The PDK used here is ASAP7 with modified .lib files: the timing, capacitance and power values were changed, while the .lef, .gds and wire RC files are unchanged. All results below are for the modified .lib, and differ from what the original PDK gives.

--- src/rtl/seq_tail_lights_ctrl.sv ---
// -----------------------------------------------------------------------------
// seq_tail_lights_ctrl
//
// Sequential tail-light controller with built-in step and flash timing.
// Drives N_LAMPS lamps per side. Turn requests light a growing bar from the
// innermost lamp outwards, then all-off, then repeat. Hazard flashes both sides
// together. Brake lights every side that is not currently sequencing.
//
// Parameters:
//   N_LAMPS     lamps per side (>=1); bit 0 innermost, bit N_LAMPS-1 outermost
//   STEP_CYCLES clk cycles per turn-sequence step (>=1)
//   HAZ_CYCLES  clk cycles per hazard ON or OFF half-period (>=1)
//
// Ports:
//   clk      in   system clock
//   reset    in   asynchronous, active-high reset
//   left     in   left turn request (level)
//   right    in   right turn request (level)
//   haz      in   hazard request (level)
//   brake    in   brake pedal (level)
//   lamps_l  out  left lamps, registered
//   lamps_r  out  right lamps, registered
//   mode     out  current mode: 0 IDLE, 1 LEFT, 2 RIGHT, 3 HAZ; registered
// -----------------------------------------------------------------------------
module seq_tail_lights_ctrl #(
  parameter int N_LAMPS     = 3,
  parameter int STEP_CYCLES = 25_000_000,
  parameter int HAZ_CYCLES  = 25_000_000
) (
  input  logic               clk,
  input  logic               reset,
  input  logic               left,
  input  logic               right,
  input  logic               haz,
  input  logic               brake,
  output logic [N_LAMPS-1:0] lamps_l,
  output logic [N_LAMPS-1:0] lamps_r,
  output logic [1:0]         mode
);

  localparam int MAX_CYCLES = (STEP_CYCLES > HAZ_CYCLES) ? STEP_CYCLES : HAZ_CYCLES;
  localparam int CNT_W      = $clog2(MAX_CYCLES + 1);
  localparam int STEP_W     = $clog2(N_LAMPS + 1);

  // The counter holds "cycles left in this step minus one", so a step of
  // STEP_CYCLES cycles reloads with STEP_CYCLES-1 and advances when it hits 0.
  localparam logic [CNT_W-1:0]  STEP_RELOAD = CNT_W'(STEP_CYCLES - 1);
  localparam logic [CNT_W-1:0]  HAZ_RELOAD  = CNT_W'(HAZ_CYCLES - 1);
  localparam logic [STEP_W-1:0] TURN_LAST   = STEP_W'(N_LAMPS);
  // Hazard reuses the step index as its phase: 0 = ON, 1 = OFF.
  localparam logic [STEP_W-1:0] HAZ_LAST    = STEP_W'(1);

  typedef enum logic [1:0] {
    MODE_IDLE  = 2'd0,
    MODE_LEFT  = 2'd1,
    MODE_RIGHT = 2'd2,
    MODE_HAZ   = 2'd3
  } mode_t;

  mode_t               mode_q, mode_d;
  logic [STEP_W-1:0]   step_q, step_d;
  logic [CNT_W-1:0]    cnt_q, cnt_d;
  logic [N_LAMPS-1:0]  lamps_l_d, lamps_r_d;
  logic [N_LAMPS-1:0]  turn_pat;
  logic [N_LAMPS-1:0]  brake_pat;
  logic [CNT_W-1:0]    reload;
  logic [STEP_W-1:0]   last_step;

  // ---------------------------------------------------------------------------
  // Next-state and next-output decode
  // ---------------------------------------------------------------------------
  always_comb begin
    // NOTE: every signal assigned here gets a default first, so no path
    // leaves one unassigned and no latch is inferred.
    mode_d    = MODE_IDLE;
    step_d    = step_q;
    cnt_d     = cnt_q;
    lamps_l_d = '0;
    lamps_r_d = '0;
    turn_pat  = '0;

    // Request priority: hazard first, then an unambiguous turn.
    if (haz)                mode_d = MODE_HAZ;
    else if (left && !right) mode_d = MODE_LEFT;
    else if (right && !left) mode_d = MODE_RIGHT;
    else                     mode_d = MODE_IDLE;

    reload    = (mode_d == MODE_HAZ) ? HAZ_RELOAD : STEP_RELOAD;
    last_step = (mode_d == MODE_HAZ) ? HAZ_LAST : TURN_LAST;

    // A mode change restarts the sequence and overrides any step advance due
    // on the same edge; IDLE simply parks at step 0 with the counter loaded.
    if (mode_d != mode_q || mode_d == MODE_IDLE) begin
      step_d = '0;
      cnt_d  = reload;
    end else if (cnt_q == '0) begin
      cnt_d  = reload;
      step_d = (step_q == last_step) ? '0 : step_q + STEP_W'(1);
    end else begin
      cnt_d  = cnt_q - CNT_W'(1);
    end

    // Step k < N_LAMPS lights the innermost k+1 lamps; step N_LAMPS is dark.
    for (int i = 0; i < N_LAMPS; i++) begin
      turn_pat[i] = (step_d < TURN_LAST) && (int'(step_d) >= i);
    end

    brake_pat = brake ? '1 : '0;

    unique case (mode_d)
      MODE_LEFT: begin
        lamps_l_d = turn_pat;
        lamps_r_d = brake_pat;
      end
      MODE_RIGHT: begin
        lamps_l_d = brake_pat;
        lamps_r_d = turn_pat;
      end
      MODE_HAZ: begin
        lamps_l_d = (step_d == '0) ? '1 : '0;
        lamps_r_d = (step_d == '0) ? '1 : '0;
      end
      default: begin
        lamps_l_d = brake_pat;
        lamps_r_d = brake_pat;
      end
    endcase
  end

  // ---------------------------------------------------------------------------
  // State and output registers
  // ---------------------------------------------------------------------------
  always_ff @(posedge clk or posedge reset) begin
    // NOTE: sequential state uses non-blocking assignments so every register
    // samples the pre-edge values, independent of statement order.
    if (reset) begin
      mode_q  <= MODE_IDLE;
      step_q  <= '0;
      cnt_q   <= STEP_RELOAD;
      lamps_l <= '0;
      lamps_r <= '0;
    end else begin
      mode_q  <= mode_d;
      step_q  <= step_d;
      cnt_q   <= cnt_d;
      lamps_l <= lamps_l_d;
      lamps_r <= lamps_r_d;
    end
  end

  assign mode = mode_q;

endmodule
--- config.mk ---
export PLATFORM = asap7
export DESIGN_NAME = seq_tail_lights_ctrl
export DESIGN_NICKNAME = d
export VERILOG_FILES = /design/src/rtl/seq_tail_lights_ctrl.sv
export SDC_FILE = /design/constraint.sdc
export NUM_CORES = 1
export LEC_CHECK = 0
export BC_NLDM_LIB_FILES = /design/modified/asap7sc7p5t_AO_RVT_FF_nldm_211120.lib /design/modified/asap7sc7p5t_INVBUF_RVT_FF_nldm_220122.lib /design/modified/asap7sc7p5t_OA_RVT_FF_nldm_211120.lib /design/modified/asap7sc7p5t_SIMPLE_RVT_FF_nldm_211120.lib /design/modified/asap7sc7p5t_SEQ_RVT_FF_nldm_220123.lib
export BUFFER_PORTS_ARGS = -buffer_cell BUFx2_ASAP7_75t_R
export CAP_MARGIN = 20
export CORE_UTILIZATION = 35
export CORNER = BC
export CTS_BUF_LIST = BUFx8_ASAP7_75t_R
export DETAILED_ROUTE_END_ITERATION = 10
export HOLD_SLACK_MARGIN = 12.0
export SLEW_MARGIN = 10
export SYNTH_ARGS = -nofsm -noshare
export SYNTH_HDL_FRONTEND = slang
export SYNTH_SLANG_ARGS = --single-unit
export TNS_END_PERCENT = 100
--- constraint.sdc ---
# times in ps, capacitances in fF
create_clock -name clk -period 280 [get_ports clk]
set_input_delay 42 -clock clk [delete_from_list [all_inputs] [get_ports clk]]
set_output_delay 42 -clock clk [all_outputs]
set_load 0.5 [all_outputs]
--- asap7_excerpts/config.mk ---
# Excerpt of asap7/config.mk
# A value set with ?= is a default, which the design's own settings replace.
export DONT_USE_CELLS          = *x1p*_ASAP7* *xp*_ASAP7*
export DONT_USE_CELLS          += SDF* ICG*
export IO_PLACER_H             ?= M4
export IO_PLACER_V             ?= M5
export MIN_ROUTING_LAYER       ?= M2
export MIN_CLK_ROUTING_LAYER   ?= M4
export MAX_ROUTING_LAYER       ?= M7
--- asap7_excerpts/tech.lef ---
# Excerpt of asap7/lef/asap7_tech_1x_201209.lef
LAYER M2
  TYPE ROUTING ;
  DIRECTION HORIZONTAL ;
  WIDTH 0.018 ;
  PITCH 0.045 0.036 ;
END M2
LAYER M3
  TYPE ROUTING ;
  DIRECTION VERTICAL ;
  PITCH 0.036 ;
  WIDTH 0.018 ;
END M3
LAYER M4
  TYPE ROUTING ;
  DIRECTION HORIZONTAL ;
  PITCH 0.048 ;
  WIDTH 0.024 ;
END M4
LAYER M5
  TYPE ROUTING ;
  DIRECTION VERTICAL ;
  PITCH 0.048 ;
  WIDTH 0.024 ;
END M5
LAYER M6
  TYPE ROUTING ;
  DIRECTION HORIZONTAL ;
  PITCH 0.064 ;
  WIDTH 0.032 ;
END M6
LAYER M7
  TYPE ROUTING ;
  DIRECTION VERTICAL ;
  PITCH 0.064 ;
  WIDTH 0.032 ;
  TYPE ROUTING ;
  DIRECTION VERTICAL ;
END M7
# Excerpt of asap7/lef/asap7sc7p5t_28_R_1x_220121a.lef
SITE asap7sc7p5t
  CLASS CORE ;
  SIZE 0.054 BY 0.270 ;
END asap7sc7p5t
--- asap7_excerpts/setRC.tcl ---
# Excerpt of asap7/setRC.tcl
# Resistance in kohm and capacitance in fF, per um of wire. Final timing uses extracted values instead.
set_layer_rc -layer M2 -resistance 4.62311E-02 -capacitance 1.84542E-01
set_layer_rc -layer M3 -resistance 3.63251E-02 -capacitance 1.53955E-01
set_layer_rc -layer M4 -resistance 2.03083E-02 -capacitance 1.89434E-01
set_layer_rc -layer M5 -resistance 1.93005E-02 -capacitance 1.71593E-01
set_layer_rc -layer M6 -resistance 1.18619E-02 -capacitance 1.76146E-01
set_layer_rc -layer M7 -resistance 1.25311E-02 -capacitance 1.47030E-01
set_wire_rc -signal -resistance 3.23151E-02 -capacitance 1.73323E-01
set_wire_rc -clock -resistance 5.13971E-02 -capacitance 1.44549E-01
--- asap7_excerpts/modified/cells.lib ---
/* Modified .lib (not the original ASAP7 values) */
/* Excerpt of the modified library that the flow read. Cells: for some kinds of gate, the type with
   the most instances after synthesis (run 1). It also covers part of the worst setup path after
   synthesis (run 1). Delay tables are given for some arcs of that path, cut to the rows and columns
   near its slews and loads. Further tables are examples, with their first few index points only.
   Units and nominal conditions, the same in each file, are given once. Everything else is left out.
   */
/* /design/modified/asap7sc7p5t_AO_RVT_FF_nldm_211120.lib (modified) */
library (asap7sc7p5t_AO_RVT_FF_nldm_211120) {
  delay_model : table_lookup;
  capacitive_load_unit (1,ff);
  leakage_power_unit : "1pW";
  time_unit : "1ps";
  voltage_unit : "1V";
  nom_voltage : 0.77;
  lu_table_template (delay_template_7x7_x1) {
    variable_1 : input_net_transition;
    variable_2 : total_output_net_capacitance;
  }
  cell (AO21x1_ASAP7_75t_R) {
    area : 0.08748;
    leakage_power () {
      value : 46.7486;
    }
    pin (Y) {
      direction : output;
      function : "(A1 * A2) + (B)";
      max_capacitance : 46.08;
      timing () {
        related_pin : "A1";
        timing_sense : positive_unate;
        timing_type : combinational;
        cell_rise (delay_template_7x7_x1) {
          index_1 ("5, 10");
          index_2 ("0.72, 1.44");
          values ( \
            "12.1824, 14.4298", \
            "13.0499, 15.3009" \
          );
        }
      }
    }
    pin (A1) {
      direction : input;
      capacitance : 0.632408;
    }
    pin (A2) {
      direction : input;
      capacitance : 0.646856;
    }
    pin (B) {
      direction : input;
      capacitance : 0.647152;
    }
  }
}
/* /design/modified/asap7sc7p5t_INVBUF_RVT_FF_nldm_220122.lib (modified) */
library (asap7sc7p5t_INVBUF_RVT_FF_nldm_211120) {
  lu_table_template (delay_template_7x7_x1) {
    variable_1 : input_net_transition;
    variable_2 : total_output_net_capacitance;
  }
  cell (BUFx2_ASAP7_75t_R) {
    area : 0.0729;
    leakage_power () {
      value : 40.0102;
    }
    pin (Y) {
      direction : output;
      function : "A";
      max_capacitance : 92.16;
      timing () {
        related_pin : "A";
        timing_sense : positive_unate;
        timing_type : combinational;
        cell_rise (delay_template_7x7_x1) {
          index_1 ("5, 10, 20");
          index_2 ("1.44, 2.88, 5.76");
          values ( \
            "14.5013, 17.1148, 21.749", \
            "16.2437, 18.8505, 23.4876", \
            "19.3317, 21.9222, 26.5475" \
          );
        }
      }
    }
    pin (A) {
      direction : input;
      capacitance : 0.473174;
    }
  }
  cell (INVx1_ASAP7_75t_R) {
    area : 0.04374;
    leakage_power () {
      value : 15.0035;
    }
    pin (Y) {
      direction : output;
      function : "!A";
      max_capacitance : 46.08;
      timing () {
        related_pin : "A";
        timing_sense : negative_unate;
        timing_type : combinational;
        cell_rise (delay_template_7x7_x1) {
          index_1 ("5, 10");
          index_2 ("0.72, 1.44, 2.88");
          values ( \
            "6.69248, 9.2372, 14.2202", \
            "8.59699, 11.4041, 16.3647" \
          );
        }
      }
    }
    pin (A) {
      direction : input;
      capacitance : 0.622182;
    }
  }
}
/* /design/modified/asap7sc7p5t_OA_RVT_FF_nldm_211120.lib (modified) */
library (asap7sc7p5t_OA_RVT_FF_nldm_211120) {
  lu_table_template (delay_template_7x7_x1) {
    variable_1 : input_net_transition;
    variable_2 : total_output_net_capacitance;
  }
  cell (OA21x2_ASAP7_75t_R) {
    area : 0.10206;
    leakage_power () {
      value : 78.1394;
    }
    pin (Y) {
      direction : output;
      function : "(A1 * B) + (A2 * B)";
      max_capacitance : 92.16;
      timing () {
        related_pin : "A1";
        timing_sense : positive_unate;
        timing_type : combinational;
        cell_rise (delay_template_7x7_x1) {
          index_1 ("5, 10, 20");
          index_2 ("1.44, 2.88");
          values ( \
            "16.0957, 18.7", \
            "17.5997, 20.2046", \
            "20.4832, 23.0613" \
          );
        }
      }
    }
    pin (A1) {
      direction : input;
      capacitance : 0.507053;
    }
    pin (A2) {
      direction : input;
      capacitance : 0.531762;
    }
    pin (B) {
      direction : input;
      capacitance : 0.521783;
    }
  }
}
/* /design/modified/asap7sc7p5t_SIMPLE_RVT_FF_nldm_211120.lib (modified) */
library (asap7sc7p5t_SIMPLE_RVT_FF_nldm_250407) {
  lu_table_template (delay_template_7x7) {
    variable_1 : input_net_transition;
    variable_2 : total_output_net_capacitance;
  }
  power_lut_template (power_template_7x7) {
    variable_1 : input_transition_time;
    variable_2 : total_output_net_capacitance;
  }
  cell (AND2x2_ASAP7_75t_R) {
    area : 0.08748;
    cell_leakage_power : 46.6086;
    leakage_power () {
      value : 46.6086;
    }
    pin (Y) {
      direction : output;
      function : "(A * B)";
      max_capacitance : 92.16;
    }
    pin (A) {
      direction : input;
      capacitance : 0.51463;
    }
    pin (B) {
      direction : input;
      capacitance : 0.52508;
    }
  }
  cell (AND3x1_ASAP7_75t_R) {
    area : 0.08748;
    pin (Y) {
      direction : output;
      function : "(A * B * C)";
      max_capacitance : 46.08;
      timing () {
        related_pin : "C";
        timing_sense : positive_unate;
        timing_type : combinational;
        cell_rise (delay_template_7x7) {
          index_1 ("10, 20, 40, 80");
          index_2 ("0.72, 1.44, 2.88");
          values ( \
            "22.6111, 25.9135, 31.5708", \
            "24.1333, 27.4467, 33.1193", \
            "26.3267, 29.7327, 35.5017", \
            "29.7237, 33.2186, 39.0338" \
          );
        }
      }
    }
    pin (A) {
      direction : input;
      capacitance : 0.594523;
    }
    pin (B) {
      direction : input;
      capacitance : 0.557327;
    }
    pin (C) {
      direction : input;
      capacitance : 0.587329;
    }
  }
  cell (NAND2x1_ASAP7_75t_R) {
    area : 0.08748;
    cell_leakage_power : 32.8603;
    leakage_power () {
      value : 32.8603;
    }
    pin (Y) {
      direction : output;
      function : "(!A) + (!B)";
      max_capacitance : 46.08;
      timing () {
        related_pin : "A";
        timing_sense : negative_unate;
        timing_type : combinational;
        cell_rise (delay_template_7x7) {
          index_1 ("5, 10, 20");
          index_2 ("0.72, 1.44");
          values ( \
            "14.1915, 17.8557", \
            "17.191, 20.877", \
            "22.4986, 26.8843" \
          );
        }
      }
      internal_power () {
        related_pin : "B";
        rise_power (power_template_7x7) {
          index_1 ("5, 10");
          index_2 ("0.72, 1.44, 2.88");
          values ( \
            "0.251222, 0.274667, 0.296119", \
            "0.22913, 0.24947, 0.27313" \
          );
        }
      }
    }
    pin (A) {
      direction : input;
      capacitance : 0.895553;
    }
    pin (B) {
      direction : input;
      capacitance : 0.896856;
    }
  }
  cell (NOR2x1_ASAP7_75t_R) {
    area : 0.08748;
    cell_leakage_power : 27.5237;
    leakage_power () {
      value : 27.5237;
    }
    pin (Y) {
      direction : output;
      function : "(!A * !B)";
      max_capacitance : 46.08;
      timing () {
        related_pin : "A";
        timing_sense : negative_unate;
        timing_type : combinational;
        cell_rise (delay_template_7x7) {
          index_1 ("5, 10, 20");
          index_2 ("0.72, 1.44");
          values ( \
            "6.72714, 8.60009", \
            "7.93548, 9.86821", \
            "9.49221, 11.7966" \
          );
        }
      }
    }
    pin (A) {
      direction : input;
      capacitance : 0.91513;
    }
    pin (B) {
      direction : input;
      capacitance : 0.92752;
    }
  }
  cell (OR2x2_ASAP7_75t_R) {
    area : 0.08748;
    cell_leakage_power : 92.9151;
    leakage_power () {
      value : 92.9151;
    }
    pin (Y) {
      direction : output;
      function : "(A) + (B)";
      max_capacitance : 92.16;
      timing () {
        related_pin : "B";
        timing_sense : positive_unate;
        timing_type : combinational;
        cell_rise (delay_template_7x7) {
          index_1 ("5, 10, 20");
          index_2 ("1.44, 2.88");
          values ( \
            "21.3667, 25.0798", \
            "23.7679, 27.474", \
            "28.1545, 31.8563" \
          );
        }
      }
    }
    pin (A) {
      direction : input;
      capacitance : 0.459295;
    }
    pin (B) {
      direction : input;
      capacitance : 0.457634;
    }
  }
  cell (TIEHIx1_ASAP7_75t_R) {
    area : 0.04374;
    cell_leakage_power : 0.397829;
    leakage_power () {
      value : 0.397829;
    }
    pin (H) {
      direction : output;
      function : "1";
    }
  }
  cell (XNOR2x2_ASAP7_75t_R) {
    area : 0.16038;
    cell_leakage_power : 108.055;
    leakage_power () {
      value : 108.055;
    }
    pin (Y) {
      direction : output;
      function : "(A * B) + (!A * !B)";
      max_capacitance : 92.16;
      timing () {
        related_pin : "B";
        timing_sense : non_unate;
        timing_type : combinational;
        cell_rise (delay_template_7x7) {
          index_1 ("10, 20");
          index_2 ("1.44, 2.88, 5.76");
          values ( \
            "31.0996, 34.3402, 40.1558", \
            "34.8667, 38.1052, 43.9253" \
          );
        }
      }
      internal_power () {
        related_pin : "B";
        rise_power (power_template_7x7) {
          index_1 ("5, 10, 20");
          index_2 ("1.44, 2.88");
          values ( \
            "1.03782, 1.0542", \
            "1.02791, 1.0433", \
            "1.0219, 1.0376" \
          );
        }
      }
    }
    pin (A) {
      direction : input;
      capacitance : 0.81168;
    }
    pin (B) {
      direction : input;
      capacitance : 0.760755;
    }
  }
}
/* /design/modified/asap7sc7p5t_SEQ_RVT_FF_nldm_220123.lib (modified) */
library (asap7sc7p5t_SEQ_RVT_FF_nldm_220123) {
  lu_table_template (delay_template_7x7) {
    variable_1 : input_net_transition;
    variable_2 : total_output_net_capacitance;
  }
  power_lut_template (passive_power_template_7x1) {
    variable_1 : input_transition_time;
  }
  cell (DFFASRHQNx1_ASAP7_75t_R) {
    area : 0.37908;
    leakage_power () {
      value : 120.123;
    }
    pin (QN) {
      direction : output;
      function : "IQN";
      max_capacitance : 46.08;
      timing () {
        related_pin : "CLK";
        timing_sense : non_unate;
        timing_type : rising_edge;
        cell_rise (delay_template_7x7) {
          index_1 ("5, 10, 20");
          index_2 ("2.88, 5.76, 11.52");
          values ( \
            "57.8817, 69.9793, 90.558", \
            "59.7917, 71.8868, 92.5118", \
            "63.1764, 75.2751, 95.8924" \
          );
        }
      }
    }
    pin (CLK) {
      direction : input;
      capacitance : 0.362269;
      internal_power () {
        when : "(!D * !RESETN * !SETN * !QN)";
        rise_power (passive_power_template_7x1) {
          index_1 ("5, 10, 20");
          values ( \
            "0.257565, 0.253838, 0.250228" \
          );
        }
      }
    }
    pin (D) {
      direction : input;
      capacitance : 0.448869;
    }
    pin (RESETN) {
      direction : input;
      capacitance : 0.578094;
    }
    pin (SETN) {
      direction : input;
      capacitance : 0.838411;
    }
    ff (IQN,IQNN) {
      clear : "!SETN";
      clocked_on : "CLK";
      next_state : "!D";
      preset : "!RESETN";
    }
  }
}
Results with the modified .lib:
* Cells and area after synthesis (run 1), for the excerpt's cell types
Instances and area:
- DFFASRHQNx1 | number 35, area of all instances 13.268 µm²
- NAND2x1 | number 18, area of all instances 1.575 µm²
- INVx1 | number 17, area of all instances 0.744 µm²
- XNOR2x2 | number 14, area of all instances 2.245 µm²
- AND2x2 | number 13, area of all instances 1.137 µm²
- AND3x1 | number 13, area of all instances 1.137 µm²
- AO21x1 | number 10, area of all instances 0.875 µm²
- OA21x2 | number 7, area of all instances 0.714 µm²
- OR2x2 | number 5, area of all instances 0.437 µm²
- BUFx2 | number 3, area of all instances 0.219 µm²
- NOR2x1 | number 1, area of all instances 0.087 µm²
- TIEHIx1 | number 1, area of all instances 0.044 µm²
- other types (19) | number 44, area of all instances 5.176 µm²
- total | number 181, area of all instances 27.658 µm²

* Slew, load and delay along the worst setup path after synthesis (run 1)
No wires, ideal clock.
Launch: kind flip-flop to flip-flop, launch clock arrival 0.0 ps
Arcs:
- DFFASRHQNx1 | timing arc CLK to QN, transitions rise to rise, input transition 0.0 ps, load capacitance 3.15 fF, arc delay 57.1 ps, output arrival 57.1 ps
- AND4x2 | timing arc A to Y, transitions rise to rise, input transition 36.2 ps, load capacitance 3.81 fF, arc delay 46.5 ps, output arrival 103.6 ps
- AND4x1 | timing arc C to Y, transitions rise to rise, input transition 25.0 ps, load capacitance 5.04 fF, arc delay 48.3 ps, output arrival 151.9 ps
- AND3x1 | timing arc C to Y, transitions rise to rise, input transition 45.3 ps, load capacitance 1.35 fF, arc delay 29.8 ps, output arrival 181.7 ps
- AND3x1 | timing arc C to Y, transitions rise to rise, input transition 17.0 ps, load capacitance 2.82 fF, arc delay 32.4 ps, output arrival 214.1 ps
- AND3x1 | timing arc C to Y, transitions rise to rise, input transition 27.2 ps, load capacitance 0.76 fF, arc delay 25.1 ps, output arrival 239.2 ps
- XNOR2x2 | timing arc B to Y, transitions rise to rise, input transition 12.5 ps, load capacitance 0.46 fF, arc delay 29.8 ps, output arrival 269.1 ps
- OR2x2 | timing arc B to Y, transitions rise to rise, input transition 9.0 ps, load capacitance 0.45 fF, arc delay 20.7 ps, output arrival 289.8 ps
End of the path: arrival time 289.8 ps, required time 261.5 ps, setup slack -28.3 ps

Results with the modified .lib:
==> impl_metrics.tcl, run 1 <==
set metrics [dict create \
    wl_m3_um 230 \
    period_share_pct 102 \
    htreeDepth 2 \
    clock-skew-final_ps 2.42 \
    die-area_sq_um 119 \
    track_usage_pct 4.96 \
    worst_pin_slew_ps 79.7 \
    gp_congestion 0.524 \
    final_layout_size_suffix_gt1_share_pct 48.6 \
    hold_viol 0 \
    io_pins 14 \
    ys_ff_latch 35 \
    routed_wl_um 453 \
    violations "setup timing" \
    worst_slack_ps -5.00 \
    reg2reg_from "cnt_q[1]" \
    first_iter_violations 59 \
    nFillCells 403 \
    antenna-diode-count 0 \
    core_sq_um 76.5 \
    whs_path_depth 3 \
    synth_top_area_share_pct 48.0 \
    wl_m2_um 182 \
    row_count 32 \
    fp.dieH_um 10.9 \
    slew_viol_final 0 \
    wl_m4_um 27 \
    tns_ps -11.4 \
    synth_top_cell_by_area "DFFASRHQNx1" \
    critPathCaptureType "flip-flop" \
    min-delay-start "right" \
    vias 1859 \
    crit_chain "AND4x2 -> AND4x2 -> AND3x1 -> AND3x4 -> AND3x1 -> XNOR2x2 -> OR2x2" \
    finish.utilization_pct 48.6 \
    via_per_inst 5.40 \
    power_density_mw_per_mm2 8600 \
    hold_buffers 0 \
    first_global_vias 1803 \
    syn_to_final_growth_pct 34.6 \
    numCtsBuffers 5 \
    final_nets 285 \
    clk_latency_ps 40 \
    r2r_slack_ps -5 \
    reg2reg_to "cnt_q[22]" \
    crit_type "flip-flop to flip-flop" \
    ant_nets 0 \
    r2r_cells 7 \
    hpwl_um 333 \
    clock_path_buffers 2 \
    synthTopCellsByArea "DFFASRHQNx1 48%, XNOR2x2 8.1%, NAND2x1 5.7%" \
    startpoint_type "flip-flop" \
    cp.arrival_ps 308 \
    cts_num_sinks 35 \
    synth.distinct_cells 31 \
    required_ps 303 \
    hp-class "input port to flip-flop" \
    fin_crit_ps 285 \
    dp_cells 331 \
    slowest_delay_ps 53 \
    io_buffers 13 \
    start_util_pct 36.1 \
    ys_seq_area_share_pct 48.0 \
    setup_viol 3 \
    ir_drop_uv 2590 \
    status "complete, but fails checks" \
    synth_ff_type "DFFASRHQNx1" \
    cp_max_fo 6 \
    netlist_instances 181 \
    netlist_area_sq_um 27.7 \
    die_w_um 10.9 \
    cts_tree "built" \
    power_leakage_nw 12.9 \
    drcViolationCount 0 \
    clk_pin_slew_ps 11 \
    cts_root_buffer "BUFx8" \
    yosysMostFrequentCell "DFFASRHQNx1" \
    crit_slowest_cell "DFFASRHQNx1" \
    stdcell_count 344 \
    totalPowerFinal_mw 0.320 \
    synth.avg_cell_area_sq_um 0.153 \
    worstHoldEndpoint "mode[0]" \
    fmaxAchievable_mhz 3510 \
    grt_pass1_wl_um 777 \
    async_reset_ff_share_pct 100 \
    ys_top_cells_by_count "35 x DFFASRHQNx1, 18 x NAND2x1, 17 x INVx1" \
    rsz0062_at_grt "true" \
    firstDrtPassIters 3 \
    grt_max_degree 36 \
    yosysWarnings 1 \
    wl_per_cell_um 1.32 \
    grt_remaining_overflow 0 \
    dpl_worst_slack_ps -5.75 \
    slew_headroom_pct 75.1 \
    drv_cap 0 \
]
-- layout make-up --
class / count / area [sq um] / share of cell area [%]
clock buffers: 5 / 0.875 / 2.35
clock inverters: 3 / 0.190 / 0.509
repair buffers: 63 / 5.50 / 14.8
multi-input cells: 119 / 13.0 / 34.9
tie cells: 35 / 1.53 / 4.11
flip-flops and latches: 35 / 13.3 / 35.6
well taps: 64 / 1.87 / 5.01
inverters: 20 / 0.991 / 2.66
-- report_power, final --
| part | total, mW | switching (mW) | internal, mW | leakage, nW |
|---|---|---|---|---|
| registers | 0.115 | 0.00145 | 0.114 | 2.64 |
| logic | 0.0408 | 0.0201 | 0.0206 | 9.87 |
| clock network | 0.164 | 0.0567 | 0.107 | 0.403 |
-- timing repair --
item	CTS	global route
endpoints found under the hold margin	0	0
pin swaps	3	1
setup endpoints to repair	9	10
setup buffers	1	4
gates resized for setup	4	2
-- kinds of logic (layout without fill, tap and decap cells) --
kind of cell	after synthesis	count (layout)	share of synthesized area, %
DFF	35	35	48.0
and+or+nand+nor	71	71	24.0
other	1	35	0.158
xor gates and xnor gates	19	19	11.1
AOI/OAI and AO/OA	29	29	11.1
buffers and inverters	26	91	5.69
-- sequential cells by signal (all words and copies together), names as in the netlist --
signal and cells:
lamps_l 3, lamps_r 3, step_q 2, cnt_q 25, mode 2
-- critical path: cells and delay by family (launching register included) --
family,cells,cell delay [ps]
DFF,1,53
and+or+nand+nor,6,183
xor gates and xnor gates,1,30
-- how the worst max path moves through the flow --
stage	slack [ps]	end	cells after the start	startpoint
detailed placement	-6	cnt_q[22]	7	cnt_q[1]
CTS	-7	cnt_q[22]	7	cnt_q[1]
floorplan	-19	cnt_q[22]	7	cnt_q[0]
finish	-5	cnt_q[22]	7	cnt_q[1]
global placement	-5	cnt_q[22]	7	cnt_q[1]
global route	-12	cnt_q[22]	7	cnt_q[1]
-- cells in the final DEF (no fill, tap or decap), drive strengths merged, types with 2 or more instances in the layout --
master and instances:
AOI21 4, XNOR2 14, XOR2 5, TIEHI 35
BUF 68, OA211 3, OR4 2, AND2 14
OR3 4, OA21 7, AND3 13, AND4 11
INV 23, NAND2 20, OR2 5, DFFASRHQN 35
AO21 13
-- routing by layer --
layer  vias to the layer above  GRT usage, %  share of wire, %
M7                           -             0                 0
M6                           0             0                 0
M5                           0          1.77               2.9
M4                          16          1.74               6.0
M3                          53          9.95                51
M2                        1036          10.8                40
M1                         754             -                 -
-- metrics by stage --
step | hold WS (ps) | cell area [sq um]
after floorplan | 42.2 | 29.2
after global placement | 59.3 | 35.5
after detailed placement | 60.4 | 35.5
after CTS | 23.7 | 36.8
after global routing | 24.1 | 37.2
final | 24.3 | 37.2
No activity file was read; power rests on OpenSTA's default activity.
==> inputs of run 2 (changes only) <==
--- a/config.mk
+++ b/config.mk
@@ -13,6 +13,7 @@
 export CTS_BUF_LIST = BUFx8_ASAP7_75t_R
 export DETAILED_ROUTE_END_ITERATION = 10
 export HOLD_SLACK_MARGIN = 12.0
+export SETUP_SLACK_MARGIN = 30.0
 export SLEW_MARGIN = 10
 export SYNTH_ARGS = -nofsm -noshare
 export SYNTH_HDL_FRONTEND = slang
Results with the modified .lib:
==> run 2 against run 1 <==
The flow still finishes with violations (setup timing). Sequential share of layout area decreased by 0.85 points. Register-to-register slack is essentially flat. Clock power up 20%. Sequential power hardly changed. Fmax increased by 0.16%. Count of clock-buffer cells in the layout rose by 2. Sequential cell count did not move. Die area did not move. Via count rose by 1.8%. Design area grew 2.4%. Critical endpoint unchanged. Largest power group unchanged.
==> impl_metrics.tcl, run 2 (synthesized netlist as in run 1, its figures left out) <==
set metrics [dict create \
    cp_max_fo 6 \
    die_w_um 10.9 \
    wl_per_cell_um 1.27 \
    dp_cells 328 \
    critPathCaptureType "flip-flop" \
    nFillCells 405 \
    final_common_cell "BUFx3" \
    fp.dieH_um 10.9 \
    largest-register "cnt_q" \
    core_sq_um 76.5 \
    rsz0062_at_grt "true" \
    io_buffers 13 \
    reg.largest.list "cnt_q x25, lamps_l x3, lamps_r x3" \
    worst_pin_slew_ps 78.1 \
    grt_pass1_wl_um 763 \
    io_pins 14 \
    htreeDepth 2 \
    routed_wl_um 444 \
    grt_remaining_overflow 0 \
    largest_reg_flops 25 \
    clk_pin_slew_ps 11 \
    via_per_inst 5.42 \
    startpoint_type "flip-flop" \
    cp.arrival_ps 308 \
    hp-class "input port to flip-flop" \
    syn_to_final_growth_pct 37.9 \
    firstDrtPassIters 4 \
    power_leakage_nw 13.5 \
    final_nets 290 \
    vias 1892 \
    ant_nets 0 \
    setup_viol 2 \
    hpwl_um 327 \
    drv_cap 0 \
    wl_m4_um 32 \
    slew_headroom_pct 75.6 \
    tns_ps -5.30 \
    drcViolationCount 0 \
    period_share_pct 102 \
    fin_crit_ps 285 \
    clock_path_buffers 2 \
    hold_viol 0 \
    final_layout_size_suffix_gt1_share_pct 50.2 \
    die-area_sq_um 119 \
    crit_type "flip-flop to flip-flop" \
    stdcell_count 349 \
    track_usage_pct 4.90 \
    clock-skew-final_ps 1.58 \
    clk_latency_ps 39 \
    cts_root_buffer "BUFx8" \
    status "complete, but fails checks" \
    seq_area_sq_um 13.3 \
    gp_congestion 0.526 \
    violations "setup timing" \
    worst_slack_ps -4.56 \
    first_global_vias 1739 \
    hold_buffers 0 \
    start_util_pct 36.1 \
    multi_input_area_sq_um 13.2 \
    fmaxAchievable_mhz 3510 \
    first_iter_violations 55 \
    antenna-diode-count 0 \
    cts_tree "built" \
    grt_max_degree 36 \
    required_ps 303 \
    slew_viol_final 0 \
    power_density_mw_per_mm2 9250 \
    totalPowerFinal_mw 0.353 \
    ir_drop_uv 3580 \
    wl_m2_um 177 \
    layout_common_cells "52 x BUFx3, 35 x DFFASRHQNx1, 35 x TIEHIx1" \
    numCtsBuffers 5 \
    wl_m3_um 223 \
    cts_num_sinks 35 \
    row_count 32 \
    dpl_worst_slack_ps -11.5 \
]
[run 2: cell types whose count changed in the layout (fill, tap and decap cells not counted)]
cell | before | now
AND2x2 | 13 | 10
INVx3 | 1 | 0
BUFx3 | 47 | 52
BUFx8 | 5 | 7
INVx1 | 16 | 15
NAND2x1 | 17 | 16
NAND2x2 | 3 | 4
AND2x4 | 1 | 4
[run 2: final timing paths]
check | start | end | slack, ps | cells past startpoint
max in group asynchronous | reset | cnt_q[5] | 206 | 3
setup reg to reg | cnt_q[1] | cnt_q[22] | -5 | 7
min in group asynchronous | reset | cnt_q[23] | 26 | 3
setup / recovery | cnt_q[1] | cnt_q[22] | -5 | 7
hold reg to reg | cnt_q[24] | cnt_q[24] | 60 | 2
hold / removal | right | mode[0] | 25 | 3
[run 2: report_power, final]
part / switching (mW) / internal (mW)
Combinational: 0.0201 / 0.0207
Sequential: 0.00144 / 0.114
Clock: 0.0521 / 0.144
[run 2: cell type report]
cell class | instances | share of cell area (%)
sequential | 35 | 34.8
multi-input combinational | 119 | 34.7
timing repair buffer | 68 | 15.6
tap | 64 | 4.89
tie | 35 | 4.02
clock buffer | 7 | 3.21
inverter | 20 | 2.68
clock inverter | 1 | 0.115
[run 2: timing repair]
action,in CTS,in global routing
gates resized for setup,7,7
pin swaps,18,10
setup buffers,10,3
endpoints found under the setup margin,19,20
[run 2: critical path, cell delays in order, from the launching register on]
cell and delay (ps):
DFFASRHQNx1 52, AND4x2 37, AND4x2 44, AND3x1 29, AND3x4 29, AND3x1 24, XNOR2x2 31, OR2x2 21
[run 2: stage by stage]
step / hold WS [ps] / util, % / cell area, sq um
detailed placement: 59.4 / 46.1 / 35.2
CTS: 24.4 / 49.1 / 37.6
floorplan: 42.2 / - / 29.3
global route: 25.5 / 49.8 / 38.1
finish: 25.4 / 49.8 / 38.1
global placement: 59.4 / 46.1 / 35.2
[run 2: routing by layer]
layer / global-route usage [%] / share of wire [%]
M2: 11.0 / 40
M3: 9.80 / 50
M4: 1.37 / 7.2
M5: 1.70 / 2.3
M6: 0 / 0
M7: 0 / 0
==> inputs of run 3 (changes only) <==
--- a/config.mk
+++ b/config.mk
@@ -8,6 +8,7 @@
 export BC_NLDM_LIB_FILES = /design/modified/asap7sc7p5t_AO_RVT_FF_nldm_211120.lib /design/modified/asap7sc7p5t_INVBUF_RVT_FF_nldm_220122.lib /design/modified/asap7sc7p5t_OA_RVT_FF_nldm_211120.lib /design/modified/asap7sc7p5t_SIMPLE_RVT_FF_nldm_211120.lib /design/modified/asap7sc7p5t_SEQ_RVT_FF_nldm_220123.lib
 export BUFFER_PORTS_ARGS = -buffer_cell BUFx2_ASAP7_75t_R
 export CAP_MARGIN = 20
+export CORE_ASPECT_RATIO = 1.4
 export CORE_UTILIZATION = 35
 export CORNER = BC
 export CTS_BUF_LIST = BUFx8_ASAP7_75t_R
Results with the modified .lib:
==> run 3 against run 2 <==
The flow still finishes with violations (setup timing). First-iteration DRC count down 22%. Combinational power up 9.1%. Global-route usage up 0.61 points. Highest routed layer unchanged. Sequential cell count unchanged. Clock skew down 0.12 ps. Largest power group unchanged. Non-clock buffer count up 4. Critical endpoint unchanged. Critical path depth unchanged. Die area up 0.43%. Hold slack better by 0.46 ps.
==> impl_metrics.tcl, run 3 (synthesized netlist as in run 1, its figures left out) <==
set metrics [dict create \
    status "complete, but fails checks" \
    violations "setup timing" \
    grt_pass1_wl_um 809 \
    io_buffers 13 \
    cp.arrival_ps 307 \
    fin_crit_ps 284 \
    crit_chain "AND4x2 -> AND4x2 -> AND3x1 -> AND3x4 -> AND3x1 -> XNOR2x2 -> OR2x2" \
    startpoint_type "flip-flop" \
    crit_type "flip-flop to flip-flop" \
    drcViolationCount 0 \
    track_usage_pct 5.50 \
    rsz0062_at_grt "true" \
    largest-register "cnt_q" \
    first_global_vias 1888 \
    hpwl_um 360 \
    critPathCaptureType "flip-flop" \
    row_count 38 \
    grt_remaining_overflow 0 \
    grt_max_degree 36 \
    htreeDepth 2 \
    slew_headroom_pct 74.2 \
    die_w_um 9.51 \
    cts_root_buffer "BUFx8" \
    die-area_sq_um 119 \
    hp-class "input port to asynchronous set/reset pin" \
    clk_pin_slew_ps 11 \
    crit_start "cnt_q[2]" \
    ant_nets 0 \
    final_layout_size_suffix_gt1_share_pct 50.2 \
    placed_area_sq_um 36.3 \
    cts_tree "built" \
    gp_congestion 0.550 \
    worst_pin_slew_ps 82.6 \
    drv_cap 0 \
    reg2reg_from "cnt_q[2]" \
    hold_viol 0 \
    fp.dieH_um 12.5 \
    required_ps 303 \
    wl_per_cell_um 1.32 \
    period_share_pct 101 \
    clk_latency_ps 39 \
    routed_wl_um 481 \
    firstDrtPassIters 2 \
    via_per_inst 5.22 \
    reg.largest.list "cnt_q x25, lamps_l x3, lamps_r x3" \
    first_iter_violations 43 \
    post-route-cell-area_sq_um 38.7 \
    ir_drop_uv 3250 \
    antenna-diode-count 0 \
    clock_path_buffers 2 \
    syn_to_final_growth_pct 39.9 \
    setup_viol 4 \
    worst_slack_ps -4.14 \
    nFillCells 441 \
    fmaxAchievable_mhz 3520 \
    core_sq_um 76.5 \
    multi_input_area_sq_um 13.1 \
    holdWs_ps 25.8 \
    seq_area_sq_um 13.3 \
    vias 1906 \
    power_leakage_nw 13.6 \
    tns_ps -10.4 \
    start_util_pct 36.2 \
    slowest_delay_ps 54 \
    power_density_mw_per_mm2 8230 \
    slew_viol_final 0 \
    cts_num_sinks 35 \
    cp_max_fo 4 \
    r2r_cells 7 \
    numCtsBuffers 5 \
    clock-skew-final_ps 1.46 \
    final_common_cell "BUFx3" \
    layout_common_cells "52 x BUFx3, 35 x DFFASRHQNx1, 35 x TIEHIx1" \
    io_pins 14 \
    final_nets 294 \
    largest_reg_flops 25 \
    crit_slowest_cell "DFFASRHQNx1" \
]
[run 3: cell count changes in the layout (fill, tap and decap cells not counted), sizes merged]
cell / delta
BUF: +2
INV: +2
[run 3: timing repair]
action / CTS / global route
endpoints found under the hold margin: 0 / 0
setup buffers: 9 / 1
resized for setup: 8 / 2
hold buffers: 0 / 0
endpoints found under the setup margin: 18 / 17
pin swaps: 27 / 10
[run 3: cell type report]
| type | instances | share of cell area (%) |
|---|---|---|
| flip-flops and latches | 35 | 34.3 |
| multi-input cells | 119 | 33.9 |
| repair buffers | 72 | 16.8 |
| well taps | 76 | 5.73 |
| tie cells | 35 | 3.96 |
| inverters | 20 | 2.60 |
| clock buffers | 5 | 2.26 |
| clock inverters | 3 | 0.377 |
[run 3: metal layers]
metal  GRT usage (%)  routed length [um]  up-vias  part of all wire (%)
M5              2.31                  17        0                   3.5
M6                 0                   0        0                     0
M3              12.9                 274       58                    57
M7                 0                   0        -                     0
M2              9.84                 163     1065                    34
M1                 -                   -      772                     -
M4              1.64                  26       11                   5.4
[run 3: final timing paths]
path / to / slack [ps]
max: cnt_q[22] / -4
min: lamps_r[1] / 26
max reg2reg: cnt_q[22] / -4
min reg2reg: cnt_q[24] / 60
max in group asynchronous: cnt_q[1] / 202
min in group clk: mode[0] / 35
[run 3: critical path: cells and delay by family, from the launching register on]
family / cells / cell delay, ps
AND/OR/NAND/NOR: 6 / 182
flip-flops: 1 / 54
XOR/XNOR: 1 / 31
[run 3: per-stage QoR]
| stage | setup WS (ps) | std cells | utilization, % | total power, mW |
|---|---|---|---|---|
| floorplan | -17.8 | 215 | - | 0.145 |
| global placement | -6.36 | 347 | 47.5 | 0.159 |
| detailed placement | -8.82 | 347 | 47.5 | 0.160 |
| CTS | -4.64 | 364 | 50.3 | 0.322 |
| global route | -10.3 | 365 | 50.6 | 0.330 |
| finish | -4.14 | 365 | 50.6 | 0.319 |
[run 3: power by group]
group / total, mW / internal (mW) / leakage, nW / switching [mW]
clock: 0.159 / 0.106 / 0.380 / 0.0529
combinational: 0.0445 / 0.0237 / 10.6 / 0.0207
sequential: 0.116 / 0.114 / 2.64 / 0.00148
total: 0.319 / 0.244 / 13.6 / 0.0751
